**src/rtl/alu_rr_arbiter_if.sv**
```systemverilog
`timescale 1ns/1ps
`default_nettype none
// ============================================================================
//  Module      : alu_rr_arbiter_if
//  Description : Command, ALU and response signals shared between the two
//                requesters, the arbiter and the ALU datapath.
//  Revision    : 1.0 - initial release
// ============================================================================
interface alu_rr_arbiter_if;
    logic       req0_valid;
    logic       req0_ready;
    logic [3:0] req0_a;
    logic [3:0] req0_b;
    logic [3:0] req0_func;
    logic       req1_valid;
    logic       req1_ready;
    logic [3:0] req1_a;
    logic [3:0] req1_b;
    logic [3:0] req1_func;
    logic [3:0] alu_a;
    logic [3:0] alu_b;
    logic [3:0] alu_func;
    logic [3:0] alu_y;
    logic       rsp_valid;
    logic       rsp_ready;
    logic       rsp_id;
    logic [3:0] rsp_y;
    logic       rsp_err;
    logic       busy;

    // Arbiter side
    modport slave (
        input  req0_valid, req0_a, req0_b, req0_func,
        input  req1_valid, req1_a, req1_b, req1_func,
        input  alu_y, rsp_ready,
        output req0_ready, req1_ready,
        output alu_a, alu_b, alu_func,
        output rsp_valid, rsp_id, rsp_y, rsp_err, busy
    );

    // Requesters / ALU / response consumer side
    modport master (
        output req0_valid, req0_a, req0_b, req0_func,
        output req1_valid, req1_a, req1_b, req1_func,
        output alu_y, rsp_ready,
        input  req0_ready, req1_ready,
        input  alu_a, alu_b, alu_func,
        input  rsp_valid, rsp_id, rsp_y, rsp_err, busy
    );
endinterface
`default_nettype wire

```
**src/rtl/alu_rr_arbiter.sv**
```systemverilog
`timescale 1ns/1ps
`default_nettype none
// ============================================================================
//  Module      : alu_rr_arbiter
//  Description : Round-robin sharing of one combinational 4-bit ALU between
//                two valid/ready requesters, with a settle window before the
//                result is captured and returned on a tagged response.
//  Revision    : 1.0 - initial release
// ============================================================================
module alu_rr_arbiter #(
    parameter int SETTLE_CYCLES = 2
) (
    input  wire logic        clk,
    input  wire logic        rst,
    alu_rr_arbiter_if.slave  bus
);

    typedef enum logic [1:0] {
        S_IDLE = 2'd0,
        S_EXEC = 2'd1,
        S_RESP = 2'd2
    } state_t;

    localparam logic [3:0] c_CNT_INIT = 4'(SETTLE_CYCLES - 1);

    state_t     r_state;
    state_t     w_state_next;
    logic       r_last_grant;
    logic [3:0] r_cnt;
    logic       r_illegal;
    logic       r_rsp_id;
    logic [3:0] r_rsp_y;
    logic       r_rsp_err;
    logic [3:0] r_alu_a;
    logic [3:0] r_alu_b;
    logic [3:0] r_alu_func;

    logic       w_grant0;
    logic       w_grant1;
    logic       w_accept;
    logic       w_sel_id;
    logic [3:0] w_sel_a;
    logic [3:0] w_sel_b;
    logic [3:0] w_sel_func;
    logic       w_legal;

    function automatic logic is_legal(input logic [3:0] f);
        case (f)
            4'b0000, 4'b0001, 4'b0100, 4'b0101, 4'b0110,
            4'b1000, 4'b1001, 4'b1010, 4'b1111: is_legal = 1'b1;
            default:                            is_legal = 1'b0;
        endcase
    endfunction

    // A lone requester always wins; on a tie the one not granted last wins.
    assign w_grant0   = bus.req0_valid && (!bus.req1_valid ||  r_last_grant);
    assign w_grant1   = bus.req1_valid && (!bus.req0_valid || !r_last_grant);
    assign w_accept   = (r_state == S_IDLE) && (w_grant0 || w_grant1);
    assign w_sel_id   = w_grant1;
    assign w_sel_a    = w_grant1 ? bus.req1_a    : bus.req0_a;
    assign w_sel_b    = w_grant1 ? bus.req1_b    : bus.req0_b;
    assign w_sel_func = w_grant1 ? bus.req1_func : bus.req0_func;
    assign w_legal    = is_legal(w_sel_func);

    assign bus.req0_ready = !rst && (r_state == S_IDLE) && w_grant0;
    assign bus.req1_ready = !rst && (r_state == S_IDLE) && w_grant1;
    assign bus.alu_a      = r_alu_a;
    assign bus.alu_b      = r_alu_b;
    assign bus.alu_func   = r_alu_func;
    assign bus.rsp_valid  = (r_state == S_RESP);
    assign bus.rsp_id     = r_rsp_id;
    assign bus.rsp_y      = r_rsp_y;
    assign bus.rsp_err    = r_rsp_err;
    assign bus.busy       = (r_state != S_IDLE);

    // State register.
    always_ff @(posedge clk) begin
        if (rst) r_state <= S_IDLE;
        else     r_state <= w_state_next;
    end

    // Next-state logic; an illegal command still spends one cycle in EXEC so
    // its response appears one edge after acceptance.
    always_comb begin
        w_state_next = r_state;
        case (r_state)
            S_IDLE:  if (w_accept)      w_state_next = S_EXEC;
            S_EXEC:  if (r_cnt == 4'd0) w_state_next = S_RESP;
            S_RESP:  if (bus.rsp_ready) w_state_next = S_IDLE;
            default:                    w_state_next = S_IDLE;
        endcase
    end

    // Command latch, settle counter and response capture.
    always_ff @(posedge clk) begin
        if (rst) begin
            r_last_grant <= 1'b1;
            r_cnt        <= 4'd0;
            r_illegal    <= 1'b0;
            r_rsp_id     <= 1'b0;
            r_rsp_y      <= 4'd0;
            r_rsp_err    <= 1'b0;
            r_alu_a      <= 4'd0;
            r_alu_b      <= 4'd0;
            r_alu_func   <= 4'd0;
        end else begin
            case (r_state)
                S_IDLE: begin
                    if (w_accept) begin
                        r_last_grant <= w_sel_id;
                        r_rsp_id     <= w_sel_id;
                        r_illegal    <= !w_legal;
                        if (w_legal) begin
                            r_alu_a    <= w_sel_a;
                            r_alu_b    <= w_sel_b;
                            r_alu_func <= w_sel_func;
                            r_cnt      <= c_CNT_INIT;
                        end else begin
                            r_cnt      <= 4'd0;
                        end
                    end
                end
                S_EXEC: begin
                    r_cnt <= r_cnt - 4'd1;
                    if (r_cnt == 4'd0) begin
                        r_rsp_y   <= r_illegal ? 4'd0 : bus.alu_y;
                        r_rsp_err <= r_illegal;
                    end
                end
                default: ;
            endcase
        end
    end

endmodule
`default_nettype wire

```
**src/flat_wrapper.sv**
```systemverilog
// flat-port wrapper written by rule: the top's interface ports become plain ports
module alu_rr_arbiter_flat 
#(
    parameter int SETTLE_CYCLES = 2
)
  (clk, rst, bus_req0_valid, bus_req0_a, bus_req0_b, bus_req0_func, bus_req1_valid, bus_req1_a, bus_req1_b, bus_req1_func, bus_alu_y, bus_rsp_ready, bus_req0_ready, bus_req1_ready, bus_alu_a, bus_alu_b, bus_alu_func, bus_rsp_valid, bus_rsp_id, bus_rsp_y, bus_rsp_err, bus_busy);
  alu_rr_arbiter_if bus_i ();
  input  wire logic clk;
  input  wire logic rst;
  input wire logic [$bits(bus_i.req0_valid)-1:0] bus_req0_valid;
  input wire logic [$bits(bus_i.req0_a)-1:0] bus_req0_a;
  input wire logic [$bits(bus_i.req0_b)-1:0] bus_req0_b;
  input wire logic [$bits(bus_i.req0_func)-1:0] bus_req0_func;
  input wire logic [$bits(bus_i.req1_valid)-1:0] bus_req1_valid;
  input wire logic [$bits(bus_i.req1_a)-1:0] bus_req1_a;
  input wire logic [$bits(bus_i.req1_b)-1:0] bus_req1_b;
  input wire logic [$bits(bus_i.req1_func)-1:0] bus_req1_func;
  input wire logic [$bits(bus_i.alu_y)-1:0] bus_alu_y;
  input wire logic [$bits(bus_i.rsp_ready)-1:0] bus_rsp_ready;
  output wire logic [$bits(bus_i.req0_ready)-1:0] bus_req0_ready;
  output wire logic [$bits(bus_i.req1_ready)-1:0] bus_req1_ready;
  output wire logic [$bits(bus_i.alu_a)-1:0] bus_alu_a;
  output wire logic [$bits(bus_i.alu_b)-1:0] bus_alu_b;
  output wire logic [$bits(bus_i.alu_func)-1:0] bus_alu_func;
  output wire logic [$bits(bus_i.rsp_valid)-1:0] bus_rsp_valid;
  output wire logic [$bits(bus_i.rsp_id)-1:0] bus_rsp_id;
  output wire logic [$bits(bus_i.rsp_y)-1:0] bus_rsp_y;
  output wire logic [$bits(bus_i.rsp_err)-1:0] bus_rsp_err;
  output wire logic [$bits(bus_i.busy)-1:0] bus_busy;
  assign bus_i.req0_valid = bus_req0_valid;
  assign bus_i.req0_a = bus_req0_a;
  assign bus_i.req0_b = bus_req0_b;
  assign bus_i.req0_func = bus_req0_func;
  assign bus_i.req1_valid = bus_req1_valid;
  assign bus_i.req1_a = bus_req1_a;
  assign bus_i.req1_b = bus_req1_b;
  assign bus_i.req1_func = bus_req1_func;
  assign bus_i.alu_y = bus_alu_y;
  assign bus_i.rsp_ready = bus_rsp_ready;
  assign bus_req0_ready = bus_i.req0_ready;
  assign bus_req1_ready = bus_i.req1_ready;
  assign bus_alu_a = bus_i.alu_a;
  assign bus_alu_b = bus_i.alu_b;
  assign bus_alu_func = bus_i.alu_func;
  assign bus_rsp_valid = bus_i.rsp_valid;
  assign bus_rsp_id = bus_i.rsp_id;
  assign bus_rsp_y = bus_i.rsp_y;
  assign bus_rsp_err = bus_i.rsp_err;
  assign bus_busy = bus_i.busy;
  alu_rr_arbiter #(.SETTLE_CYCLES(SETTLE_CYCLES)) u_core (.clk(clk), .rst(rst), .bus(bus_i));
endmodule
```
**config.mk**
```make
export PLATFORM = ihp-sg13g2
export DESIGN_NAME = alu_rr_arbiter_flat
export DESIGN_NICKNAME = d
export VERILOG_FILES = /design/src/rtl/alu_rr_arbiter_if.sv /design/src/rtl/alu_rr_arbiter.sv /design/src/flat_wrapper.sv
export SDC_FILE = /design/constraint.sdc
export NUM_CORES = 1
export LEC_CHECK = 0
export ABC_AREA = 1
export BUFFER_PORTS_ARGS = -buffer_cell sg13g2_buf_1
export CORE_MARGIN = 30
export CORE_UTILIZATION = 51
export CTS_CLUSTER_DIAMETER = 80
export CTS_CLUSTER_SIZE = 6
export DETAILED_ROUTE_END_ITERATION = 16
export GPL_TIMING_DRIVEN = 0
export MAX_ROUTING_LAYER = Metal4
export PLACE_DENSITY = 0.83
export SETUP_SLACK_MARGIN = 0.4
export SYNTH_ARGS = -nofsm -noshare
export SYNTH_HDL_FRONTEND = slang
export SYNTH_SLANG_ARGS = --single-unit
```
**constraint.sdc**
```tcl
create_clock -name clk -period 1.7 [get_ports clk]
set_clock_uncertainty 0.2 [all_clocks]
set_input_delay 0.51 -clock clk [delete_from_list [all_inputs] [get_ports clk]]
set_output_delay 0.51 -clock clk [all_outputs]
set_load 0.01 [all_outputs]
```
==> results.sh, run 1 <==
export IMPL_grt_busiest_layer="Metal2"
export IMPL_clockBufferDepth=2
export IMPL_clk_latency_ns=0.20
export IMPL_power_mw=1.84
export IMPL_violations="negative setup slack"
export IMPL_p_per_area_mw_per_mm2=457
export IMPL_diodes=0
export IMPL_end_kind="output port"
export IMPL_grt_use_metal4_pct=0
export IMPL_cts_tree="done"
export IMPL_drc_errors=0
export IMPL_hp_class="reg2reg"
export IMPL_antenna_found_initial=0
export IMPL_cts_sinks=26
export IMPL_yosysUniqueCellTypes=17
export IMPL_die_width_um=133
export IMPL_grt_pass1_wl_mm=9.89
export IMPL_arrival_ns=1.14
export IMPL_status="complete, but fails checks"
export IMPL_wl_metal3_mm=2.81
export IMPL_metal2_usage_pct=13.2
export IMPL_final_min_clock_period_ns=1.85
export IMPL_pre_cts_slack_ns=-0.760
export IMPL_clockRootBuffer="buf_4"
export IMPL_worstMarginPinSlew_ns=0.178
export IMPL_min_from="u_core.bus.alu_func[3]$_SDFFE_PP0P_"
export IMPL_nFillCells=222
export IMPL_netlist_area_mm2=0.00270
export IMPL_ir_drop_mv=5.80
export IMPL_placedCellCount=284
export IMPL_drv_fanout=0
export IMPL_core_area_mm2=0.00517
export IMPL_num_vias=1585
export IMPL_die_area_mm2=0.0176
export IMPL_drt_iter0_markers=75
export IMPL_reg2reg_from="u_core.r_last_grant$_SDFFE_PP1P_"
export IMPL_synthMostInstantiatedCell="nand2_1"
export IMPL_num_rows=19
export IMPL_regArea_mm2=0.00128
export IMPL_setup_violations=7
export IMPL_area_delta_synth_final_pct=49.5
export IMPL_final_layout_size_suffix_gt1_share_pct=18.1
export IMPL_numCtsBuffers=5
export IMPL_fin_crit_sh_pct=109
export IMPL_ys_ff_latch=26
export IMPL_groute_usage_overall_pct=7.06
export IMPL_taps=0
export IMPL_viasPerCell=4.94
export IMPL_post_route_util_pct=78.0
export IMPL_wl_metal4_um=150
export IMPL_ant_nets=0
export IMPL_wl_metal2_mm=4.06
export IMPL_rsz0062_at_grt="true"
export IMPL_worstPathMaxFanout=4
export IMPL_gr_total_overflow=0
export IMPL_hold_viol_final=0
export IMPL_grt_max_degree=9
export IMPL_final_cells=321
export IMPL_leakage_nw=103
export IMPL_yosys_warnings=1
export IMPL_drv_cap=0
export IMPL_max_freq_mhz=542
export IMPL_cts_htree_levels=2
export IMPL_syn_area_per_cell_um2=13.6
export IMPL_worstPathRequired_ns=0.99
export IMPL_cts_hold_buf=0
export IMPL_cp_start_kind="input port"
export IMPL_fp_dieH_um=133
export IMPL_gr_usage_metal3_pct=7.76
export IMPL_wl_per_cell_um=21.9
export IMPL_io_buffers=54
export IMPL_ioPinCount=55
export IMPL_wl_mm=7.02
export IMPL_final_nets=354
export IMPL_place_gp_congestion=0.668
export IMPL_relSlewSlack_pct=92.9
export IMPL_maxSlewViolCount=0
export IMPL_clkTransAtPathRegs_ns=0.05
export IMPL_grt_pass1_vias=1552
export IMPL_yosys_area_top_type_share_pct=47.2
export IMPL_cp_startpoint="bus_req0_valid"
export IMPL_synthCells=198
export IMPL_synth_top_flop_cell="dfrbpq_1"
export IMPL_synth_common_cells="nand2_1, dfrbpq_1, inv_1"
export IMPL_first_pass_iters=4
export IMPL_yosysTopAreaCell="dfrbpq_1"
export IMPL_fin_ws_ns=-0.147
export IMPL_worstSetupPathType="in2out"
export IMPL_ys_seq_area_share_pct=47.2
export IMPL_dp_hpwl_mm=5.13
export IMPL_yosys_top_cells_area="dfrbpq_1, nand2_1, nand3_1"
export IMPL_start_util_pct=52.1
export IMPL_multi_input_area_mm2=0.00126
## sequential cells by signal, indices dropped and copies added, names as in the netlist, 2 cells and up
register             flops
u_core.bus.alu_a         4
u_core.bus.alu_b         4
u_core.bus.alu_func      4
u_core.bus.rsp_y         4
u_core.r_cnt             4
u_core.r_state           2
## critical path, stage by stage
cell and delay [ns]:
buf_16 0.06, nand2_2 0.03, nand2_2 0.06, buf_8 0.09
buf_16 0.07, buf_16 0.07, buf_16 0.07, nor3_2 0.07
buf_2 0.10
## where the power goes
part	internal, mW	switching [mW]	total (mW)
combinational	0.290	0.306	0.596
sequential	0.967	0.0407	1.01
clock	0.112	0.128	0.240
total	1.37	0.474	1.84
## cell type report
type / count / area share, %
plain buffers: 8 / 3.47
clock buffers: 5 / 1.80
clock inverters: 2 / 0.270
inverters: 25 / 3.96
multi-input cells: 138 / 31.2
flip-flops and latches: 26 / 31.7
tie cells: 26 / 4.68
repair buffers: 91 / 23.0
## layout by cell type (no fill, tap or decap), types with 5 or more instances in the layout
cell type  Yosys  layout
buf_1          3      76
nand2_1       34      33
tiehi          1      26
dfrbpq_1      26      24
inv_1         25      22
nand3_1       22      22
o21ai_1       13      13
nor2_1        16      11
nand2b_1      11      11
a21oi_1       15      10
nand2_2        8       9
nor2b_1       10       9
buf_4          0       9
buf_8          2       7
buf_2          3       7
nor2_2         0       5
buf_16         0       5
a21oi_2        0       5
## logic make-up (layout without fill, tap and decap cells)
group,after synthesis,count (layout),synth area share (%)
simple gates,107,107,33.2
buf+inv,33,131,8.61
compound gates,31,31,10.6
flops,26,26,47.2
other cells,1,26,0.269
## timing repair
item	in CTS	in global routing
setup endpoints to repair	29	29
setup buffers	15	15
pin swaps	6	6
gates resized for setup	35	17
## layer usage
layer / vias to the layer above / part of all wire, %
Metal5: - / 0
Metal2: 684 / 58
Metal4: 0 / 2.1
Metal3: 28 / 40
Metal1: 873 / -
## stage by stage
stage / hold slack [ns] / cell area (um^2) / TNS [ns]
after floorplan: 0.0796 / 2970 / 0
after global placement: 0.0705 / 3360 / -3.47
after detailed placement: 0.0735 / 3410 / -9.30
after CTS: 0.0879 / 3790 / -0.141
after global routing: 0.0991 / 4030 / -1.01
final: 0.0893 / 4030 / -0.201
## path summary, 6_finish.rpt
path	end	slack (ns)	depth (start not counted)
min	u_core.bus.alu_func[3]$_SDFFE_PP0P_	0.09	2
max	bus_req1_ready	-0.15	9
max reg2reg	u_core.bus.alu_func[3]$_SDFFE_PP0P_	0.13	13
min reg2reg	u_core.bus.alu_func[3]$_SDFFE_PP0P_	0.09	2
No activity file was read; power rests on OpenSTA's default activity.
==> run 2, diff against run 1 <==
--- a/config.mk
+++ b/config.mk
@@ -5,7 +5,6 @@
 export SDC_FILE = /design/constraint.sdc
 export NUM_CORES = 1
 export LEC_CHECK = 0
-export ABC_AREA = 1
 export BUFFER_PORTS_ARGS = -buffer_cell sg13g2_buf_1
 export CORE_MARGIN = 30
 export CORE_UTILIZATION = 51
==> run 2 against run 1 <==
The flow now finishes without violations. Critical path depth decreased by 4. Highest routed layer unchanged. Critical path type unchanged. Clock power increased by 3%. Non-clock buffer count decreased by 12. Clock-buffer cell count unchanged.
==> results.sh, run 2 <==
export IMPL_fin_area_mm2=0.00385
export IMPL_hold_viol_final=0
export IMPL_yosys_area_top_type_share_pct=49.2
export IMPL_taps=0
export IMPL_reg2reg_from="u_core.r_state[1]$_SDFFE_PP0P_"
export IMPL_final_nets=297
export IMPL_dp_hpwl_mm=4.88
export IMPL_die_area_mm2=0.0172
export IMPL_place_gp_congestion=0.702
export IMPL_power_mw=1.84
export IMPL_ys_ff_latch=26
export IMPL_die_width_um=131
export IMPL_first_pass_iters=4
export IMPL_max_freq_mhz=633
export IMPL_gr_total_overflow=0
export IMPL_cts_htree_levels=2
export IMPL_netlist_area_mm2=0.00259
export IMPL_status="finished clean"
export IMPL_core_area_mm2=0.00480
export IMPL_clockRootBuffer="buf_4"
export IMPL_worstSetupPathType="in2out"
export IMPL_grt_pass1_wl_mm=10.2
export IMPL_yosysUniqueCellTypes=25
export IMPL_final_layout_size_suffix_gt1_share_pct=19.3
export IMPL_cp_cell_sequence="buf_16 -> inv_8 -> o21ai_1 -> nor3_2 -> buf_2"
export IMPL_cp_endpoint="bus_req0_ready"
export IMPL_p_per_area_mw_per_mm2=479
export IMPL_syn_area_per_cell_um2=16.9
export IMPL_yosys_warnings=1
export IMPL_hp_class="reg2reg"
export IMPL_num_vias=1419
export IMPL_viasPerCell=5.38
export IMPL_reg2reg_to="u_core.bus.alu_b[2]$_SDFFE_PP0P_"
export IMPL_worst_path_max_delay_cell="buf_2"
export IMPL_cts_tree="done"
export IMPL_synthMostInstantiatedCell="dfrbpq_1"
export IMPL_ys_seq_area_share_pct=49.2
export IMPL_io_buffers=54
export IMPL_worstRegToRegCells=9
export IMPL_setup_violations=0
export IMPL_layout_commonest_cell="buf_1"
export IMPL_wl_per_cell_um=26.3
export IMPL_worstPathMaxFanout=4
export IMPL_cpPeakStageDelay_ns=0.11
export IMPL_diodes=0
export IMPL_drv_cap=0
export IMPL_worstPathRequired_ns=0.99
export IMPL_drc_errors=0
export IMPL_drv_fanout=0
export IMPL_yosys_top_cells_area="dfrbpq_1, mux2_1, nand2_1"
export IMPL_r2r_slack_ns=0.23
export IMPL_drt_iter0_markers=144
export IMPL_cp_num_buf_inv=3
export IMPL_arrival_ns=0.87
export IMPL_path_delay_family="buffers and inverters"
export IMPL_dpl_cell_area_mm2=0.00322
export IMPL_ioPinCount=55
export IMPL_layout_common_cells="buf_1, tiehi, dfrbpq_1"
export IMPL_num_rows=18
export IMPL_cts_sinks=26
export IMPL_numCtsBuffers=5
export IMPL_synth_top_flop_cell="dfrbpq_1"
export IMPL_synthCells=153
export IMPL_fp_dieH_um=131
export IMPL_maxSlewViolCount=0
export IMPL_synth_common_cells="dfrbpq_1, nand2_1, a21oi_1"
export IMPL_clkTransAtPathRegs_ns=0.05
export IMPL_groute_usage_overall_pct=7.45
export IMPL_post_route_util_pct=80.2
export IMPL_cp_start_kind="input port"
export IMPL_clockBufferDepth=2
export IMPL_grt_pass1_vias=1417
export IMPL_path_depth=5
export IMPL_setup_tns_ns=0
export IMPL_worstMarginPinSlew_ns=0.242
export IMPL_ir_drop_mv=5.49
export IMPL_leakage_nw=94.7
export IMPL_fin_crit_sh_pct=92.9
export IMPL_rsz0062_at_grt="true"
export IMPL_yosysTopAreaCell="dfrbpq_1"
export IMPL_cts_hold_buf=0
export IMPL_wl_mm=6.95
export IMPL_start_util_pct=53.9
export IMPL_antenna_found_initial=0
export IMPL_area_delta_synth_final_pct=48.8
export IMPL_ant_nets=0
export IMPL_cp_startpoint="bus_req1_valid"
export IMPL_relSlewSlack_pct=90.4
export IMPL_final_min_clock_period_ns=1.58
export IMPL_grt_max_degree=9
export IMPL_clk_latency_ns=0.20
export IMPL_end_kind="output port"
[run 2: cell count changes in the layout (fill, tap and decap cells not counted), sizes merged, moves of 2 or more]
cell	change
or2	+3
nand3b	+4
nand3	-7
nor2	-10
xor2	+2
nand2	-20
mux2	+12
nor2b	-6
buf	-12
and2	+2
a221oi	+2
a22oi	-2
nand2b	-8
inv	-19
[run 2: worst register-to-register path: stages, from the launching register on]
cell	delay, ns
dfrbpq_2	0.20
or2_2	0.16
or2_1	0.13
buf_4	0.10
a221oi_1	0.14
buf_8	0.14
buf_16	0.07
buf_16	0.06
nand3_1	0.08
o21ai_1	0.06
[run 2: how the worst min path moves through the flow]
stage | start | to | slack [ns] | cells after the start
2_1_floorplan | u_core.r_cnt[3]$_SDFFE_PP0P_ | u_core.r_cnt[3]$_SDFFE_PP0P_ | 0.08 | 2
4_1_cts | u_core.bus.alu_b[1]$_SDFFE_PP0P_ | u_core.bus.alu_b[1]$_SDFFE_PP0P_ | 0.1 | 2
6_report | u_core.bus.alu_b[1]$_SDFFE_PP0P_ | u_core.bus.alu_b[1]$_SDFFE_PP0P_ | 0.1 | 2
3_3_place_gp | u_core.bus.alu_a[2]$_SDFFE_PP0P_ | u_core.bus.alu_a[2]$_SDFFE_PP0P_ | 0.08 | 2
5_1_grt | u_core.bus.alu_b[0]$_SDFFE_PP0P_ | u_core.bus.alu_b[0]$_SDFFE_PP0P_ | 0.11 | 2
3_5_place_dp | u_core.bus.alu_b[1]$_SDFFE_PP0P_ | u_core.bus.alu_b[1]$_SDFFE_PP0P_ | 0.08 | 2
[run 2: area by class of cell]
cell class                      instances  area, um^2
Buffer                                  8         176
Clock buffer                            5        72.6
Clock inverter                          2        10.9
Fill cell                             182         949
Inverter                                6        47.2
Multi-Input combinational cell        112        1180
Sequential cell                        26        1280
Tie cell                               26         189
Timing Repair Buffer                   79         896
[run 2: layer usage]
layer | wire length, um | track usage (%) | up-vias | part of all wire (%)
Metal5 | 0 | - | - | 0
Metal4 | 134 | 0 | 0 | 1.9
Metal3 | 2870 | 8.02 | 31 | 41
Metal2 | 3950 | 14.2 | 643 | 57
Metal1 | - | - | 745 | -
[run 2: cell families after synthesis]
| group | share of synthesized area, % |
|---|---|
| simple gates | 21.7 |
| compound gates | 12.1 |
| flops | 49.2 |
| buf+inv | 7.22 |
| mux | 8.41 |
| xor+xnor | 1.12 |
| other cells | 0.280 |
[run 2: power breakdown]
part           switching, mW  internal [mW]
Clock                  0.134          0.112
Combinational          0.260          0.339
Sequential            0.0398          0.960
Total                  0.433           1.41
[run 2: metrics by stage]
stage	worst slack, ns	cells	hold WS, ns
final	0.120	264	0.0957
after global routing	0.0951	264	0.113
after CTS	0.135	257	0.0995
after detailed placement	-0.201	238	0.0845
after global placement	0.0346	232	0.0795
after floorplan	0.216	178	0.0822
[run 2: what timing repair did]
action,CTS,global route
setup buffers,12,7
hold endpoints to repair,0,0
gates resized for setup,44,14
pin swaps,15,8
setup endpoints to repair,21,27
==> run 3, diff against run 2 <==
--- a/config.mk
+++ b/config.mk
@@ -5,7 +5,7 @@
 export SDC_FILE = /design/constraint.sdc
 export NUM_CORES = 1
 export LEC_CHECK = 0
-export BUFFER_PORTS_ARGS = -buffer_cell sg13g2_buf_1
+export BUFFER_PORTS_ARGS = -buffer_cell sg13g2_buf_2
 export CORE_MARGIN = 30
 export CORE_UTILIZATION = 51
 export CTS_CLUSTER_DIAMETER = 80
==> run 3 against run 2 <==
Clock-buffer cell count unchanged. Via count down 4.3%. Power down 2.1%. Register-to-register slack worse by 0.02 ns. First-iteration DRC count down 33%. Flip-flop and latch count unchanged. Core utilization down 0.64 points. Critical path depth up 7. Largest power group unchanged. Non-clock buffer count down 6.
==> results.sh, run 3 (synthesized netlist as in run 2, its figures left out) <==
export IMPL_grt_pass1_wl_mm=9.79
export IMPL_nFillCells=200
export IMPL_drt_iter0_markers=96
export IMPL_start_util_pct=53.9
export IMPL_layout_common_cells="buf_2, tiehi, dfrbpq_1"
export IMPL_max_freq_mhz=635
export IMPL_dp_hpwl_mm=4.92
export IMPL_wl_per_cell_um=25.2
export IMPL_num_vias=1358
export IMPL_grt_use_metal4_pct=0
export IMPL_clockRootBuffer="buf_4"
export IMPL_taps=0
export IMPL_setup_violations=0
export IMPL_gr_usage_metal3_pct=7.66
export IMPL_worstSetupPathType="in2reg"
export IMPL_groute_usage_overall_pct=7.18
export IMPL_reg2reg_to="u_core.r_cnt[0]$_SDFFE_PP0P_"
export IMPL_r2r_slack_ns=0.21
export IMPL_clockBufferDepth=2
export IMPL_drv_fanout=0
export IMPL_drv_cap=0
export IMPL_reg2reg_from="u_core.r_state[0]$_SDFFE_PP0P_"
export IMPL_die_width_um=131
export IMPL_cts_tree="done"
export IMPL_status="finished clean"
export IMPL_fin_ws_ns=0.125
export IMPL_clk_latency_ns=0.20
export IMPL_worstMarginPinSlew_ns=0.204
export IMPL_ir_drop_mv=6.65
export IMPL_rsz0062_at_grt="true"
export IMPL_arrival_ns=1.46
export IMPL_hold_viol_final=0
export IMPL_setup_tns_ns=0
export IMPL_ioPinCount=55
export IMPL_metal2_usage_pct=13.8
export IMPL_wl_mm=6.50
export IMPL_layout_commonest_cell="buf_2"
export IMPL_p_per_area_mw_per_mm2=472
export IMPL_die_area_mm2=0.0172
export IMPL_fin_crit_sh_pct=92.7
export IMPL_cts_hold_buf=0
export IMPL_place_gp_congestion=0.700
export IMPL_cts_htree_levels=2
export IMPL_area_delta_synth_final_pct=47.6
export IMPL_cts_sinks=26
export IMPL_worstPathRequired_ns=1.58
export IMPL_antenna_found_initial=0
export IMPL_grt_pass1_vias=1392
export IMPL_multi_input_area_mm2=0.00118
export IMPL_min_from="u_core.bus.rsp_y[1]$_SDFFE_PP0P_"
export IMPL_hold_path_end="u_core.bus.rsp_y[1]$_SDFFE_PP0P_"
export IMPL_gr_total_overflow=0
export IMPL_hold_ws_ns=0.0964
export IMPL_final_layout_size_suffix_gt1_share_pct=33.7
export IMPL_relSlewSlack_pct=91.9
export IMPL_hp_class="reg2reg"
export IMPL_leakage_nw=93.9
export IMPL_clkTransAtPathRegs_ns=0.05
export IMPL_maxSlewViolCount=0
export IMPL_viasPerCell=5.26
export IMPL_fp_dieH_um=131
export IMPL_num_rows=18
export IMPL_first_pass_iters=4
export IMPL_final_min_clock_period_ns=1.58
export IMPL_grt_max_degree=9
export IMPL_cp_start_kind="input port"
export IMPL_regArea_mm2=0.00128
export IMPL_diodes=0
export IMPL_final_nets=291
export IMPL_min_path_cells=2
export IMPL_io_buffers=54
export IMPL_numCtsBuffers=5
export IMPL_grt_busiest_layer="Metal2"
export IMPL_end_kind="register"
export IMPL_drc_errors=0
export IMPL_pre_cts_slack_ns=-0.153
export IMPL_worstRegToRegCells=10
export IMPL_ant_nets=0
export IMPL_core_area_mm2=0.00480
export IMPL_worstPathMaxFanout=8
-- run 3: metrics by stage --
stage | util [%] | area [um^2] | power, mW | instances
6_report | 79.6 | 3820 | 1.80 | 258
5_1_grt | 79.6 | 3820 | 1.88 | 258
4_1_cts | 77.9 | 3740 | 1.77 | 253
2_1_floorplan | - | 2790 | 1.27 | 178
3_5_place_dp | 69.1 | 3320 | 1.42 | 238
3_3_place_gp | 68.2 | 3270 | 1.41 | 232
-- run 3: layout make-up --
cell class                      instances  area share (%)
Sequential cell                        26            33.4
Multi-Input combinational cell        112            30.8
Timing Repair Buffer                   73            22.8
Tie cell                               26            4.94
Buffer                                  8            4.61
Clock buffer                            5            1.90
Inverter                                6            1.23
Clock inverter                          2           0.285
-- run 3: timing repair --
item / in CTS / in global routing
setup buffers: 8 / 5
resized for setup: 30 / 7
pin swaps: 13 / 7
endpoints found under the hold margin: 0 / 0
endpoints found under the setup margin: 19 / 25
-- run 3: worst max-delay path by stage --
stage,start,end,slack [ns]
6_report,bus_req0_valid,u_core.r_cnt[0]$_SDFFE_PP0P_,0.12
4_1_cts,bus_req1_valid,bus_req0_ready,0.13
3_5_place_dp,bus_req1_func[3],u_core.bus.alu_func[2]$_SDFFE_PP0P_,-0.15
3_3_place_gp,bus_req1_func[3],u_core.bus.alu_func[2]$_SDFFE_PP0P_,0.06
5_1_grt,bus_req0_valid,u_core.bus.alu_func[0]$_SDFFE_PP0P_,0.09
2_1_floorplan,bus_req0_func[3],u_core.bus.alu_b[0]$_SDFFE_PP0P_,0.22
-- run 3: routing by layer --
metal / routed length [um] / vias up
Metal1: - / 739
Metal2: 3660 / 603
Metal3: 2770 / 16
Metal4: 69 / 0
Metal5: 0 / -
-- run 3: worst max-delay path, cell delays in order --
cell,delay (ns)
buf_16,0.06
nand2_2,0.05
buf_1,0.07
buf_2,0.07
a22oi_1,0.06
a221oi_1,0.20
buf_8,0.14
buf_16,0.07
buf_16,0.06
buf_1,0.07
nor2_2,0.04
nor2_1,0.05
-- run 3: power by group --
part	switching, mW	internal (mW)	total (mW)
Clock	0.135	0.112	0.247
Sequential	0.0397	0.960	1.00
Combinational	0.238	0.320	0.558
Total	0.412	1.39	1.80
